### config.mk
export PLATFORM = ihp-sg13g2
export DESIGN_NAME = seg_scan_driver
export DESIGN_NICKNAME = d
export VERILOG_FILES = /design/src/rtl/seg_scan_pkg.sv /design/src/rtl/seg7_hex_decode.sv /design/src/rtl/seg_scan_driver.sv
export SDC_FILE = /design/constraint.sdc
export NUM_CORES = 1
export LEC_CHECK = 0
export ABC_AREA = 1
export BUFFER_PORTS_ARGS = -buffer_cell sg13g2_buf_4
export CORE_MARGIN = 35
export CORE_UTILIZATION = 25
export CTS_BUF_LIST = sg13g2_buf_16
export CTS_CLUSTER_SIZE = 8
export DETAILED_ROUTE_END_ITERATION = 7
export PLACE_DENSITY = 0.53
export SYNTH_ARGS = -nofsm -noshare
export SYNTH_HDL_FRONTEND = slang
export SYNTH_SLANG_ARGS = --single-unit
### constraint.sdc
create_clock -name clk -period 1.3 [get_ports clk]
set_input_delay 0.13 -clock clk [delete_from_list [all_inputs] [get_ports clk]]
set_output_delay 0.13 -clock clk [all_outputs]
set_load 0.02 [all_outputs]
### src/rtl/seg_scan_pkg.sv
// Shared types and constants for the multiplexed seven-segment scan driver.
// Segment patterns are active-low {g,f,e,d,c,b,a} for a common-anode display.
package seg_scan_pkg;

  typedef logic [1:0] state_t;

  localparam state_t ST_IDLE  = 2'd0;
  localparam state_t ST_SHOW  = 2'd1;
  localparam state_t ST_BLANK = 2'd2;

  localparam logic [6:0] SEG_BLANK = 7'h7F;

  localparam logic [6:0] SEG_TABLE [16] = '{
    7'h40, 7'h79, 7'h24, 7'h30, 7'h19, 7'h12, 7'h02, 7'h78,
    7'h00, 7'h10, 7'h08, 7'h03, 7'h46, 7'h21, 7'h06, 7'h0E
  };

endpackage

### src/rtl/seg7_hex_decode.sv
// Combinational hex digit to active-low seven-segment pattern.
module seg7_hex_decode
  import seg_scan_pkg::*;
(
  input  logic [3:0] hex,
  output logic [6:0] seg
);

  assign seg = SEG_TABLE[hex];

endmodule

### src/rtl/seg_scan_driver.sv
// Time-multiplexed common-anode seven-segment driver with per-frame value snapshot.
// Optional build macro LEADING_ZERO_BLANK_EN blanks leading zero digits (digit 0 always shown).
module seg_scan_driver
  import seg_scan_pkg::*;
#(
  parameter int unsigned NUM_DIGITS   = 4,
  parameter int unsigned PRESCALE     = 50000,
  parameter int unsigned BLANK_CYCLES = 500
) (
  input  logic                                              clk,
  input  logic                                              rst,
  input  logic                                              enable,
  input  logic [4*NUM_DIGITS-1:0]                           value,
  output logic [((NUM_DIGITS > 1) ? $clog2(NUM_DIGITS) : 1)-1:0] dig_sel,
  output logic [3:0]                                        selected_value,
  output logic [NUM_DIGITS-1:0]                             anode,
  output logic [6:0]                                        segments,
  output logic                                              frame_done
);

  localparam int unsigned SelW   = (NUM_DIGITS > 1) ? $clog2(NUM_DIGITS) : 1;
  localparam int unsigned CntMax = (PRESCALE > BLANK_CYCLES) ? PRESCALE : BLANK_CYCLES;
  localparam int unsigned CntW   = $clog2(CntMax);

  localparam logic [CntW-1:0] ShowLast  = CntW'(PRESCALE - 1);
  localparam logic [CntW-1:0] BlankLast = CntW'((BLANK_CYCLES > 0) ? BLANK_CYCLES - 1 : 0);
  localparam logic [SelW-1:0] LastDig   = SelW'(NUM_DIGITS - 1);

  state_t                  state_q, state_d;
  logic [CntW-1:0]         cnt_q, cnt_d;
  logic [SelW-1:0]         dig_sel_q, dig_sel_d;
  logic [4*NUM_DIGITS-1:0] snap_q, snap_d;
  logic                    frame_done_q, frame_done_d;
  logic                    advance;
  logic                    take_snap;
  logic [6:0]              dec_seg;

  always_comb begin
    state_d      = state_q;
    cnt_d        = cnt_q;
    dig_sel_d    = dig_sel_q;
    snap_d       = snap_q;
    frame_done_d = 1'b0;
    advance      = 1'b0;
    take_snap    = 1'b0;

    if (!enable) begin
      state_d   = ST_IDLE;
      cnt_d     = '0;
      dig_sel_d = '0;
    end else begin
      unique case (state_q)
        ST_IDLE: begin
          state_d   = ST_SHOW;
          cnt_d     = '0;
          dig_sel_d = '0;
          take_snap = 1'b1;
        end
        ST_SHOW: begin
          if (cnt_q == ShowLast) begin
            cnt_d = '0;
            if (BLANK_CYCLES == 0) advance = 1'b1;
            else                   state_d = ST_BLANK;
          end else begin
            cnt_d = cnt_q + 1'b1;
          end
        end
        ST_BLANK: begin
          if (cnt_q == BlankLast) begin
            cnt_d   = '0;
            state_d = ST_SHOW;
            advance = 1'b1;
          end else begin
            cnt_d = cnt_q + 1'b1;
          end
        end
        default: begin
          state_d = ST_IDLE;
          cnt_d   = '0;
        end
      endcase

      if (advance) begin
        if (dig_sel_q == LastDig) begin
          dig_sel_d    = '0;
          take_snap    = 1'b1;
          frame_done_d = 1'b1;
        end else begin
          dig_sel_d = dig_sel_q + 1'b1;
        end
      end
    end

    if (take_snap) snap_d = value;
  end

  always_ff @(posedge clk or posedge rst) begin
    if (rst) begin
      state_q      <= ST_IDLE;
      cnt_q        <= '0;
      dig_sel_q    <= '0;
      snap_q       <= '0;
      frame_done_q <= 1'b0;
    end else begin
      state_q      <= state_d;
      cnt_q        <= cnt_d;
      dig_sel_q    <= dig_sel_d;
      snap_q       <= snap_d;
      frame_done_q <= frame_done_d;
    end
  end

`ifdef LEADING_ZERO_BLANK_EN
  logic [NUM_DIGITS-1:0] lz_mask_q, lz_mask_d;
  logic                  upper_zero;

  // Digit k is a leading zero when it and every higher nibble are zero.
  always_comb begin
    lz_mask_d  = lz_mask_q;
    upper_zero = 1'b1;
    if (take_snap) begin
      lz_mask_d = '0;
      for (int k = NUM_DIGITS - 1; k >= 1; k--) begin
        upper_zero   = upper_zero & (value[4*k +: 4] == 4'h0);
        lz_mask_d[k] = upper_zero;
      end
    end
  end

  always_ff @(posedge clk or posedge rst) begin
    if (rst) lz_mask_q <= '0;
    else     lz_mask_q <= lz_mask_d;
  end
`endif

  always_comb begin
    selected_value = '0;
    anode          = '1;
    for (int k = 0; k < NUM_DIGITS; k++) begin
      if (dig_sel_q == SelW'(k)) begin
        selected_value = snap_q[4*k +: 4];
        if (state_q == ST_SHOW) anode[k] = 1'b0;
      end
    end
  end

  seg7_hex_decode u_decode (
    .hex (selected_value),
    .seg (dec_seg)
  );

  always_comb begin
    segments = SEG_BLANK;
    if (state_q == ST_SHOW) segments = dec_seg;
`ifdef LEADING_ZERO_BLANK_EN
    for (int k = 1; k < NUM_DIGITS; k++) begin
      if (dig_sel_q == SelW'(k) && lz_mask_q[k]) segments = SEG_BLANK;
    end
`endif
  end

  assign dig_sel    = dig_sel_q;
  assign frame_done = frame_done_q;

endmodule

==> results of run 1 <==
[cell families (layout without fill, tap and decap cells)]
kind of cell | count (synthesis) | after routing | share of synthesized area
muxes | 12 | 12 | 0.0629
AOI/OAI and AO/OA | 27 | 27 | 0.0755
and+or+nand+nor | 116 | 116 | 0.276
DFF | 37 | 37 | 0.524
buffers and inverters | 37 | 152 | 0.0619
[per-stage QoR]
stage	utilization	setup TNS (ps)	instance area [um^2]
finish	0.393	-463	5240
global route	0.393	-2210	5240
CTS	0.369	-272	4920
detailed placement	0.324	-56.0	4320
global placement	0.324	-88.2	4320
floorplan	-	0	3470
[power groups by stage]
stage	logic (W)	registers, W	clock network (W)
after floorplan	0.000752	0.00202	0
final	0.00158	0.00205	0.00143
after CTS	0.00145	0.00204	0.00145
after detailed placement	0.00132	0.00206	0
after global routing	0.00171	0.00207	0.00150
after global placement	0.00133	0.00206	0
[Yosys cell counts (all sizes together) (3+ instances only)]
| cell type | number |
|---|---|
| nor2 | 43 |
| dfrbpq | 37 |
| inv | 35 |
| nand2 | 34 |
| nor3 | 19 |
| o21ai | 15 |
| mux2 | 12 |
| a21oi | 7 |
| nand3 | 7 |
| nand4 | 4 |
| a22oi | 3 |
| and2 | 3 |
| nor4 | 3 |
[worst max-delay path by stage]
stage	start	to	slack [ps]
after floorplan	dig_sel[1]	segments[3]	7
after global placement	dig_sel[1]	segments[2]	-30
after detailed placement	dig_sel[1]	segments[2]	-20
after CTS	dig_sel[1]	segments[6]	-50
after global routing	dig_sel[1]	segments[0]	-200
final	dig_sel[1]	segments[3]	-90
[registers in the layout, indices dropped and copies added, names as in the netlist]
signal,cells
state_q,2
dig_sel,2
frame_done,1
cnt_q,16
snap_q,16
[worst register-to-register path, delay by kind of cell, from the launching register on]
family / cells / stage delay [ps]
AO/OA/AOI/OAI: 1 / 160
buffers and inverters: 3 / 320
flip-flops: 1 / 180
multiplexers: 1 / 150
AND/OR/NAND/NOR: 3 / 350
[layout make-up]
cell class              instances  area share
flip-flops and latches         37       0.348
inverters                      35      0.0429
clock inverters                 7     0.00727
multi-input cells             155       0.302
repair buffers                101       0.221
clock buffers                   9      0.0779
[metal layers]
layer	track usage	vias up	routed length, um	part of all wire
Metal3	0.0565	20	3870	0.47
Metal1	-	1010	-	-
Metal4	0	0	149	0.018
Metal2	0.0711	833	4290	0.52
Metal5	0	-	0	0
[what timing repair did]
| item | in CTS | in global routing |
|---|---|---|
| gates resized for setup | 25 | 43 |
| endpoints found under the setup margin | 7 | 35 |
| setup buffers | 10 | 14 |
| pin swaps | 11 | 20 |
==> flow_summary.yaml, run 1 <==
min_path:
  hold_path_end: "snap_q[1]"
  holdPathStages: 3
  hp-start: "value[1]"
  hp-class: "input port to flop"
outcome:
  outcome: "finished, violations left"
  violations: "negative setup slack"
job:
  cap_violations: 0
final_layout:
  fillers: 856
  final_cell_mix: "45 x buf_1, 36 x buf_4, 33 x inv_1, 30 x dfrbpq_1, 29 x nor2_1"
  multiInputGateArea_mm2: 0.00159
  final_common_cell: "buf_1"
  fin_cells: 344
  drive_gt1_frac: 0.349
  antenna_cells: 0
  fin_nets: 358
  syn2layout_area_growth_pct: 51.5
  regArea_mm2: 0.00183
clocking:
  clock_sinks: 37
  root_buffer: "buf_16"
  cts_buffer_depth: 2
  clk_latency_ps: 160
  clkTransAtPathRegs_ps: 20
  holdBufCountCts: 0
  cts.htree.levels: 3
  cts_tree: "built"
  cts_buffers: 9
yosys:
  synth.area.top_cells: "dfrbpq_1 52%, nor2_1 9.0%, nand2_1 6.9%, mux2_1 6.3%, inv_1 5.2%"
  synth.distinct_cells: 23
  yosysTopAreaCell: "dfrbpq_1"
  syn_area_per_cell_um2: 15.1
  yosysWarnings: 1
  ys_ff_latch: 37
  syn_nets: 248
  yosysSeqAreaShare: 0.524
  synth_flop_cell: "dfrbpq_1"
  netlist_area_mm2: 0.00346
  synth.top_cell.area_share: 0.524
  synthCells: 229
worst_setup_path:
  worst_ep_arrival_time_ps: 1260
  crit_buf_inv: 5
  crit_path_end_kind: "output pin"
  cp_cell_sequence: "inv_4 -> nor2_2 -> buf_2 -> buf_8 -> nand2_2 -> nand3b_1 -> buf_2 -> nor2_2 -> a221oi_1 -> nand2_2 -> buf_8"
  r2r_start: "cnt_q[1]"
  r2r_slack_ps: 10
  cp_top_family: "buffers and inverters"
  crit_fanout: 5
  cp.required_ps: 1170
  reg2regPathDepth: 8
  cp-start-kind: "flop"
  crit_path_top_delay_cell: "dfrbpq_2"
  worst-path-stages: 11
  crit_type: "flop to output pin"
  r2r_end: "snap_q[14]"
  critPathMaxStageDelay_ps: 220
power:
  pwr-share-seq: 0.405
  peakVddDrop_v: 0.00753
  clock_power_share: 0.283
  switching_share: 0.263
  power.density_mw_per_mm2: 965
  p_sw_w: 0.00133
  p_leak_nw: 539
  comb_power_share: 0.312
  totalPowerFinal_w: 0.00506
  internal_power_w: 0.00373
timing:
  rsz0062_at_grt: "yes"
  drv_fanout: 0
  worst_slack_ps: -86.5
  finalMaxSlewViolations: 0
  worst_pin_slew_ps: 331
  slew_headroom: 0.868
  finalCriticalPeriod_ps: 1390
  hold_violations: 0
  setup-violations-final: 7
  min_period_over_period: 1.07
  holdWs_ps: 131
  max_clock_freq_mhz: 721
  clock_skew_ps: 3.43
detailed_routing:
  vias_per_cell: 5.42
  vias: 1863
  wl_per_cell_um: 24.2
  wirelength_um: 8310
  drc: 0
  dr.pass1.iters: 4
  dr.first_iter.drc_count: 103
  drtAntennaViolNets: 0
grt:
  grt_overflow: 0
  grt_pass1_wl_um: 12400
  grt_util_all_layers: 0.0316
  antenna_found_initial: 0
  grt_pass1_vias: 1914
  grt_max_degree: 9
floorplanning:
  coreArea_mm2: 0.0133
  rows: 30
  die_h_um: 188
  start_util: 0.259
  dieArea_mm2: 0.0352
  die_w_um: 188
  n_tap_cell: 0
  pin_count: 37
placement:
  dp.cells: 307
  dp_slack_ps: -24.0
  dp_hpwl_um: 6410
  numPortBuffers: 36
  place.gp.congestion: 0.525
Power figures use the tool's default switching activity.
==> run 2: changes to the inputs <==
==> constraint.sdc (replaced) <==
create_clock -name clk -period 1.3 [get_ports clk]
set_input_delay 0.065 -clock clk [delete_from_list [all_inputs] [get_ports clk]]
set_output_delay 0.065 -clock clk [all_outputs]
set_load 0.02 [all_outputs]
==> run 2 against run 1 <==
  * The flow now finishes without violations
  * Power down 1.6%
  * Combinational power down 3%
  * Utilization down 1.6 points
  * Global-route usage down 0.051 points
  * Maximum frequency up 7.8%
  * Routed wire length up 0.76%
  * Clock skew down 1.0 ps
  * Hold slack worse by 66 ps
  * Highest routed layer unchanged
==> flow_summary.yaml, run 2 (synthesized netlist as in run 1, its figures left out) <==
grt:
  grt_pass1_vias: 1922
  grt_util_all_layers: 0.0311
  antenna_found_initial: 0
  grt_max_degree: 9
  grt_overflow: 0
  grt_pass1_wl_um: 12200
timing:
  finalMaxSlewViolations: 0
  setup-violations-final: 0
  clock_skew_ps: 2.44
  rsz0062_at_grt: "yes"
  finalCriticalPeriod_ps: 1290
  worst_pin_slew_ps: 352
  min_period_over_period: 0.989
  slew_headroom: 0.859
  hold_violations: 0
  fin_setup_tns_ps: 0
  max_clock_freq_mhz: 777
  drv_fanout: 0
  holdWs_ps: 65.1
  worst_slack_ps: 13.7
detailed_routing:
  wl_per_cell_um: 25.6
  vias: 1823
  vias_per_cell: 5.57
  drtAntennaViolNets: 0
  dr.pass1.iters: 4
  wirelength_um: 8380
  dr.first_iter.drc_count: 65
  drc: 0
floorplanning:
  start_util: 0.259
  pin_count: 37
  die_w_um: 188
  n_tap_cell: 0
  die_h_um: 188
  coreArea_mm2: 0.0133
  rows: 30
  dieArea_mm2: 0.0352
job:
  cap_violations: 0
power:
  clock_power_share: 0.281
  internal_power_w: 0.00367
  p_leak_nw: 552
  peakVddDrop_v: 0.0159
  switching_share: 0.262
  comb_power_share: 0.308
  pwr-share-seq: 0.411
  power.density_mw_per_mm2: 989
  totalPowerFinal_w: 0.00498
  p_sw_w: 0.00130
final_layout:
  antenna_cells: 0
  stdcell_area_mm2: 0.00503
  final_common_cell: "buf_1"
  drive_gt1_frac: 0.352
  fin_nets: 345
  fillers: 858
  final_cell_mix: "38 x buf_1, 35 x buf_4, 31 x dfrbpq_1, 28 x inv_1, 28 x nor2_1"
  top_regs: "cnt_q x16, snap_q x16"
  multiInputGateArea_mm2: 0.00159
  regArea_mm2: 0.00182
  syn2layout_area_growth_pct: 45.5
worst_setup_path:
  reg2regPathDepth: 10
  crit_type: "flop to output pin"
  cp.required_ps: 1240
  crit_fanout: 5
  worst_ep_arrival_time_ps: 1220
  r2r_slack_ps: 30
  crit_path_end_kind: "output pin"
  cp-start-kind: "flop"
clocking:
  root_buffer: "buf_16"
  cts_buffer_depth: 2
  clkTransAtPathRegs_ps: 20
  clk_latency_ps: 160
  cts_buffers: 9
  holdBufCountCts: 0
  cts_tree: "built"
  clock_sinks: 37
  cts.htree.levels: 3
min_path:
  holdPathStages: 3
  hp-class: "input port to flop"
placement:
  place.gp.congestion: 0.530
  dp_slack_ps: -93.8
  dp_hpwl_um: 6430
  dpl_cell_area_mm2: 0.00421
  numPortBuffers: 36
outcome:
  outcome: "finished clean"
## run 2: layout make-up
cell class	count	share of cell area
Inverter	35	0.0436
Clock inverter	3	0.00324
Sequential cell	37	0.362
Clock buffer	9	0.0811
Timing Repair Buffer	88	0.194
Multi-Input combinational cell	155	0.315
## run 2: power by group through the flow
stage                     combinational (W)  sequential [W]  clock (W)
after floorplan                    0.000745         0.00202          0
after global placement              0.00128         0.00206          0
after detailed placement            0.00128         0.00206          0
after CTS                           0.00135         0.00205    0.00142
after global routing                0.00166         0.00207    0.00148
final                               0.00153         0.00205    0.00140
## run 2: what timing repair did
item                                    4_1_cts  5_1_grt
setup buffers                                 5       15
endpoints found under the setup margin       23       28
gates resized for setup                      16       46
hold endpoints to repair                      0        0
pin swaps                                     3       21
## run 2: metal layers
metal	track usage	up-vias	wire length [um]
Metal1	-	978	-
Metal2	0.0727	825	4620
Metal3	0.0534	20	3690
Metal4	0	0	60
Metal5	0	-	0
## run 2: worst max-delay path, cell delays in order (launching register included)
cell	delay [ps]
dfrbpq_2	210
nor2_2	60
buf_1	70
a22oi_1	80
nand3b_1	140
inv_2	80
nor2_2	60
a221oi_1	150
nand2_1	110
buf_8	100
## run 2: path summary, 6_finish.rpt
path	from	end
min	value[12]	snap_q[12]
min in group asynchronous	rst	cnt_q[13]
min reg2reg	cnt_q[0]	cnt_q[0]
max	dig_sel[0]	segments[3]
max in group asynchronous	rst	snap_q[14]
max reg2reg	cnt_q[4]	cnt_q[14]
## run 2: metrics by stage
step           std cells  utilization
2_1_floorplan        229            -
3_3_place_gp         295        0.316
3_5_place_dp         295        0.316
4_1_cts              312        0.356
5_1_grt              327        0.377
6_report             327        0.377
==> run 3: changes to the inputs <==
--- a/config.mk
+++ b/config.mk
@@ -12,7 +12,7 @@
 export CTS_BUF_LIST = sg13g2_buf_16
 export CTS_CLUSTER_SIZE = 8
 export DETAILED_ROUTE_END_ITERATION = 7
-export PLACE_DENSITY = 0.53
+export PLACE_DENSITY = 0.52
 export SYNTH_ARGS = -nofsm -noshare
 export SYNTH_HDL_FRONTEND = slang
 export SYNTH_SLANG_ARGS = --single-unit
==> constraint.sdc (replaced) <==
create_clock -name clk -period 1.4 [get_ports clk]
set_input_delay 0.07 -clock clk [delete_from_list [all_inputs] [get_ports clk]]
set_output_delay 0.07 -clock clk [all_outputs]
set_load 0.02 [all_outputs]
==> run 3 against run 2 <==
  * Sequential share of layout area rose by 1.3 points
  * Sequential cell count stayed put
  * Combinational power decreased by 14%
  * Routed wire length decreased by 9.2%
  * Worst setup slack better by 38 ps
  * Cell count down 2.4%
==> flow_summary.yaml, run 3 (synthesized netlist as in run 1, its figures left out) <==
final_layout:
  fillers: 886
  top_regs: "cnt_q x16, snap_q x16"
  fin_nets: 337
  final_util: 0.364
  syn2layout_area_growth_pct: 40.3
  final_common_cell: "buf_4"
  multiInputGateArea_mm2: 0.00151
  antenna_cells: 0
  regArea_mm2: 0.00182
  final_cell_mix: "36 x buf_4, 34 x nor2_1, 34 x buf_1, 31 x dfrbpq_1, 30 x inv_1"
  drive_gt1_frac: 0.285
detailed_routing:
  wl_per_cell_um: 23.8
  vias_per_cell: 5.45
  vias: 1739
  drc: 0
  wirelength_um: 7600
  dr.pass1.iters: 4
  dr.first_iter.drc_count: 40
  drtAntennaViolNets: 0
power:
  internal_power_w: 0.00335
  clock_power_share: 0.288
  power.density_mw_per_mm2: 927
  peakVddDrop_v: 0.0149
  pwr-share-seq: 0.421
  p_leak_nw: 555
  comb_power_share: 0.291
  switching_share: 0.257
  p_sw_w: 0.00115
worst_setup_path:
  cp_top_family: "buffers and inverters"
  cp-start-kind: "flop"
  crit_fanout: 6
  crit_buf_inv: 4
  crit_path_end_kind: "output pin"
  crit_path_top_delay_cell: "dfrbpq_2"
  worst_ep_arrival_time_ps: 1280
  crit_type: "flop to output pin"
  cp.required_ps: 1330
  critPathMaxStageDelay_ps: 220
  cp_cell_sequence: "nor2_2 -> buf_1 -> a22oi_1 -> nand3b_1 -> buf_2 -> buf_1 -> o21ai_1 -> nand2_2 -> nand3_1 -> buf_4"
  crit_top_cell: "buf_1"
grt:
  grt_overflow: 0
  grt_pass1_vias: 1747
  grt_max_degree: 9
  antenna_found_initial: 0
  grt_util_all_layers: 0.0290
  grt_pass1_wl_um: 11100
placement:
  dp_slack_ps: 47.5
  dp_hpwl_um: 6180
  numPortBuffers: 36
  place.gp.congestion: 0.526
floorplanning:
  die_h_um: 188
  n_tap_cell: 0
  start_util: 0.259
  rows: 30
  dieArea_mm2: 0.0352
  coreArea_mm2: 0.0133
  pin_count: 37
  die_w_um: 188
clocking:
  clk_latency_ps: 160
  cts.htree.levels: 3
  cts_tree: "built"
  clkTransAtPathRegs_ps: 20
  holdBufCountCts: 0
  clock_sinks: 37
  cts_buffers: 9
  root_buffer: "buf_16"
  cts_buffer_depth: 2
timing:
  drv_fanout: 0
  worst_pin_slew_ps: 291
  slew_headroom: 0.884
  clock_skew_ps: 2.31
  min_period_over_period: 0.963
  rsz0062_at_grt: "yes"
  max_clock_freq_mhz: 742
  hold_violations: 0
  finalCriticalPeriod_ps: 1350
  setup-violations-final: 0
  finalMaxSlewViolations: 0
  worst_slack_ps: 51.5
  holdWs_ps: 73.8
job:
  cap_violations: 0
outcome:
  outcome: "finished clean"
min_path:
  hp-class: "input port to flop"
run 3: cell count changes in the layout (fill, tap and decap cells not counted), sizes merged:
cell,previous run,this run
buf,97,89
run 3: final timing paths:
| path | from | endpoint | slack [ps] | cells past startpoint |
|---|---|---|---|---|
| hold / removal | value[1] | snap_q[1] | 70 | 3 |
| hold reg to reg | cnt_q[0] | cnt_q[0] | 260 | 1 |
| setup / recovery | dig_sel[0] | segments[0] | 50 | 10 |
| setup reg to reg | cnt_q[0] | snap_q[5] | 100 | 8 |
| max in group asynchronous | rst | cnt_q[6] | 760 | 4 |
| min in group asynchronous | rst | snap_q[5] | 190 | 2 |
run 3: metal layers:
metal | GRT usage | vias to the layer above | wire length (um)
Metal2 | 0.0661 | 748 | 4030
Metal3 | 0.0513 | 34 | 3430
Metal1 | - | 957 | -
Metal5 | 0 | - | 0
Metal4 | 0 | 0 | 144
run 3: per-stage QoR:
| step | total power, W | instances | area, um^2 | setup TNS [ps] |
|---|---|---|---|---|
| finish | 0.00450 | 319 | 4860 | 0 |
| global route | 0.00469 | 319 | 4860 | -133 |
| CTS | 0.00444 | 305 | 4670 | 0 |
| detailed placement | 0.00311 | 291 | 4210 | 0 |
| global placement | 0.00311 | 291 | 4210 | 0 |
| floorplan | 0.00257 | 229 | 3460 | 0 |
run 3: final cells by class:
type / count / area share
inverters: 35 / 0.0430
clock buffers: 9 / 0.0841
repair buffers: 80 / 0.183
flip-flops and latches: 37 / 0.376
multi-input cells: 155 / 0.311
clock inverters: 3 / 0.00336
run 3: what timing repair did:
| action | 4_1_cts | 5_1_grt |
|---|---|---|
| resized for setup | 8 | 26 |
| endpoints found under the hold margin | 0 | 0 |
| pin swaps | 1 | 10 |
| setup buffers | 2 | 14 |
| setup endpoints to repair | 7 | 15 |
run 3: power by group through the flow:
stage / Sequential [W] / Clock [W] / Combinational [W]
finish: 0.00190 / 0.00130 / 0.00131
global route: 0.00191 / 0.00136 / 0.00142
CTS: 0.00190 / 0.00132 / 0.00123
floorplan: 0.00188 / 0 / 0.000690
detailed placement: 0.00191 / 0 / 0.00120
global placement: 0.00191 / 0 / 0.00120
run 3: worst register-to-register path: cells and delay by family (launching register included):
| kind | cells | stage delay (ps) |
|---|---|---|
| AO/OA/AOI/OAI | 1 | 160 |
| flip-flops | 1 | 190 |
| buffers and inverters | 3 | 300 |
| multiplexers | 1 | 150 |
| AND/OR/NAND/NOR | 3 | 370 |
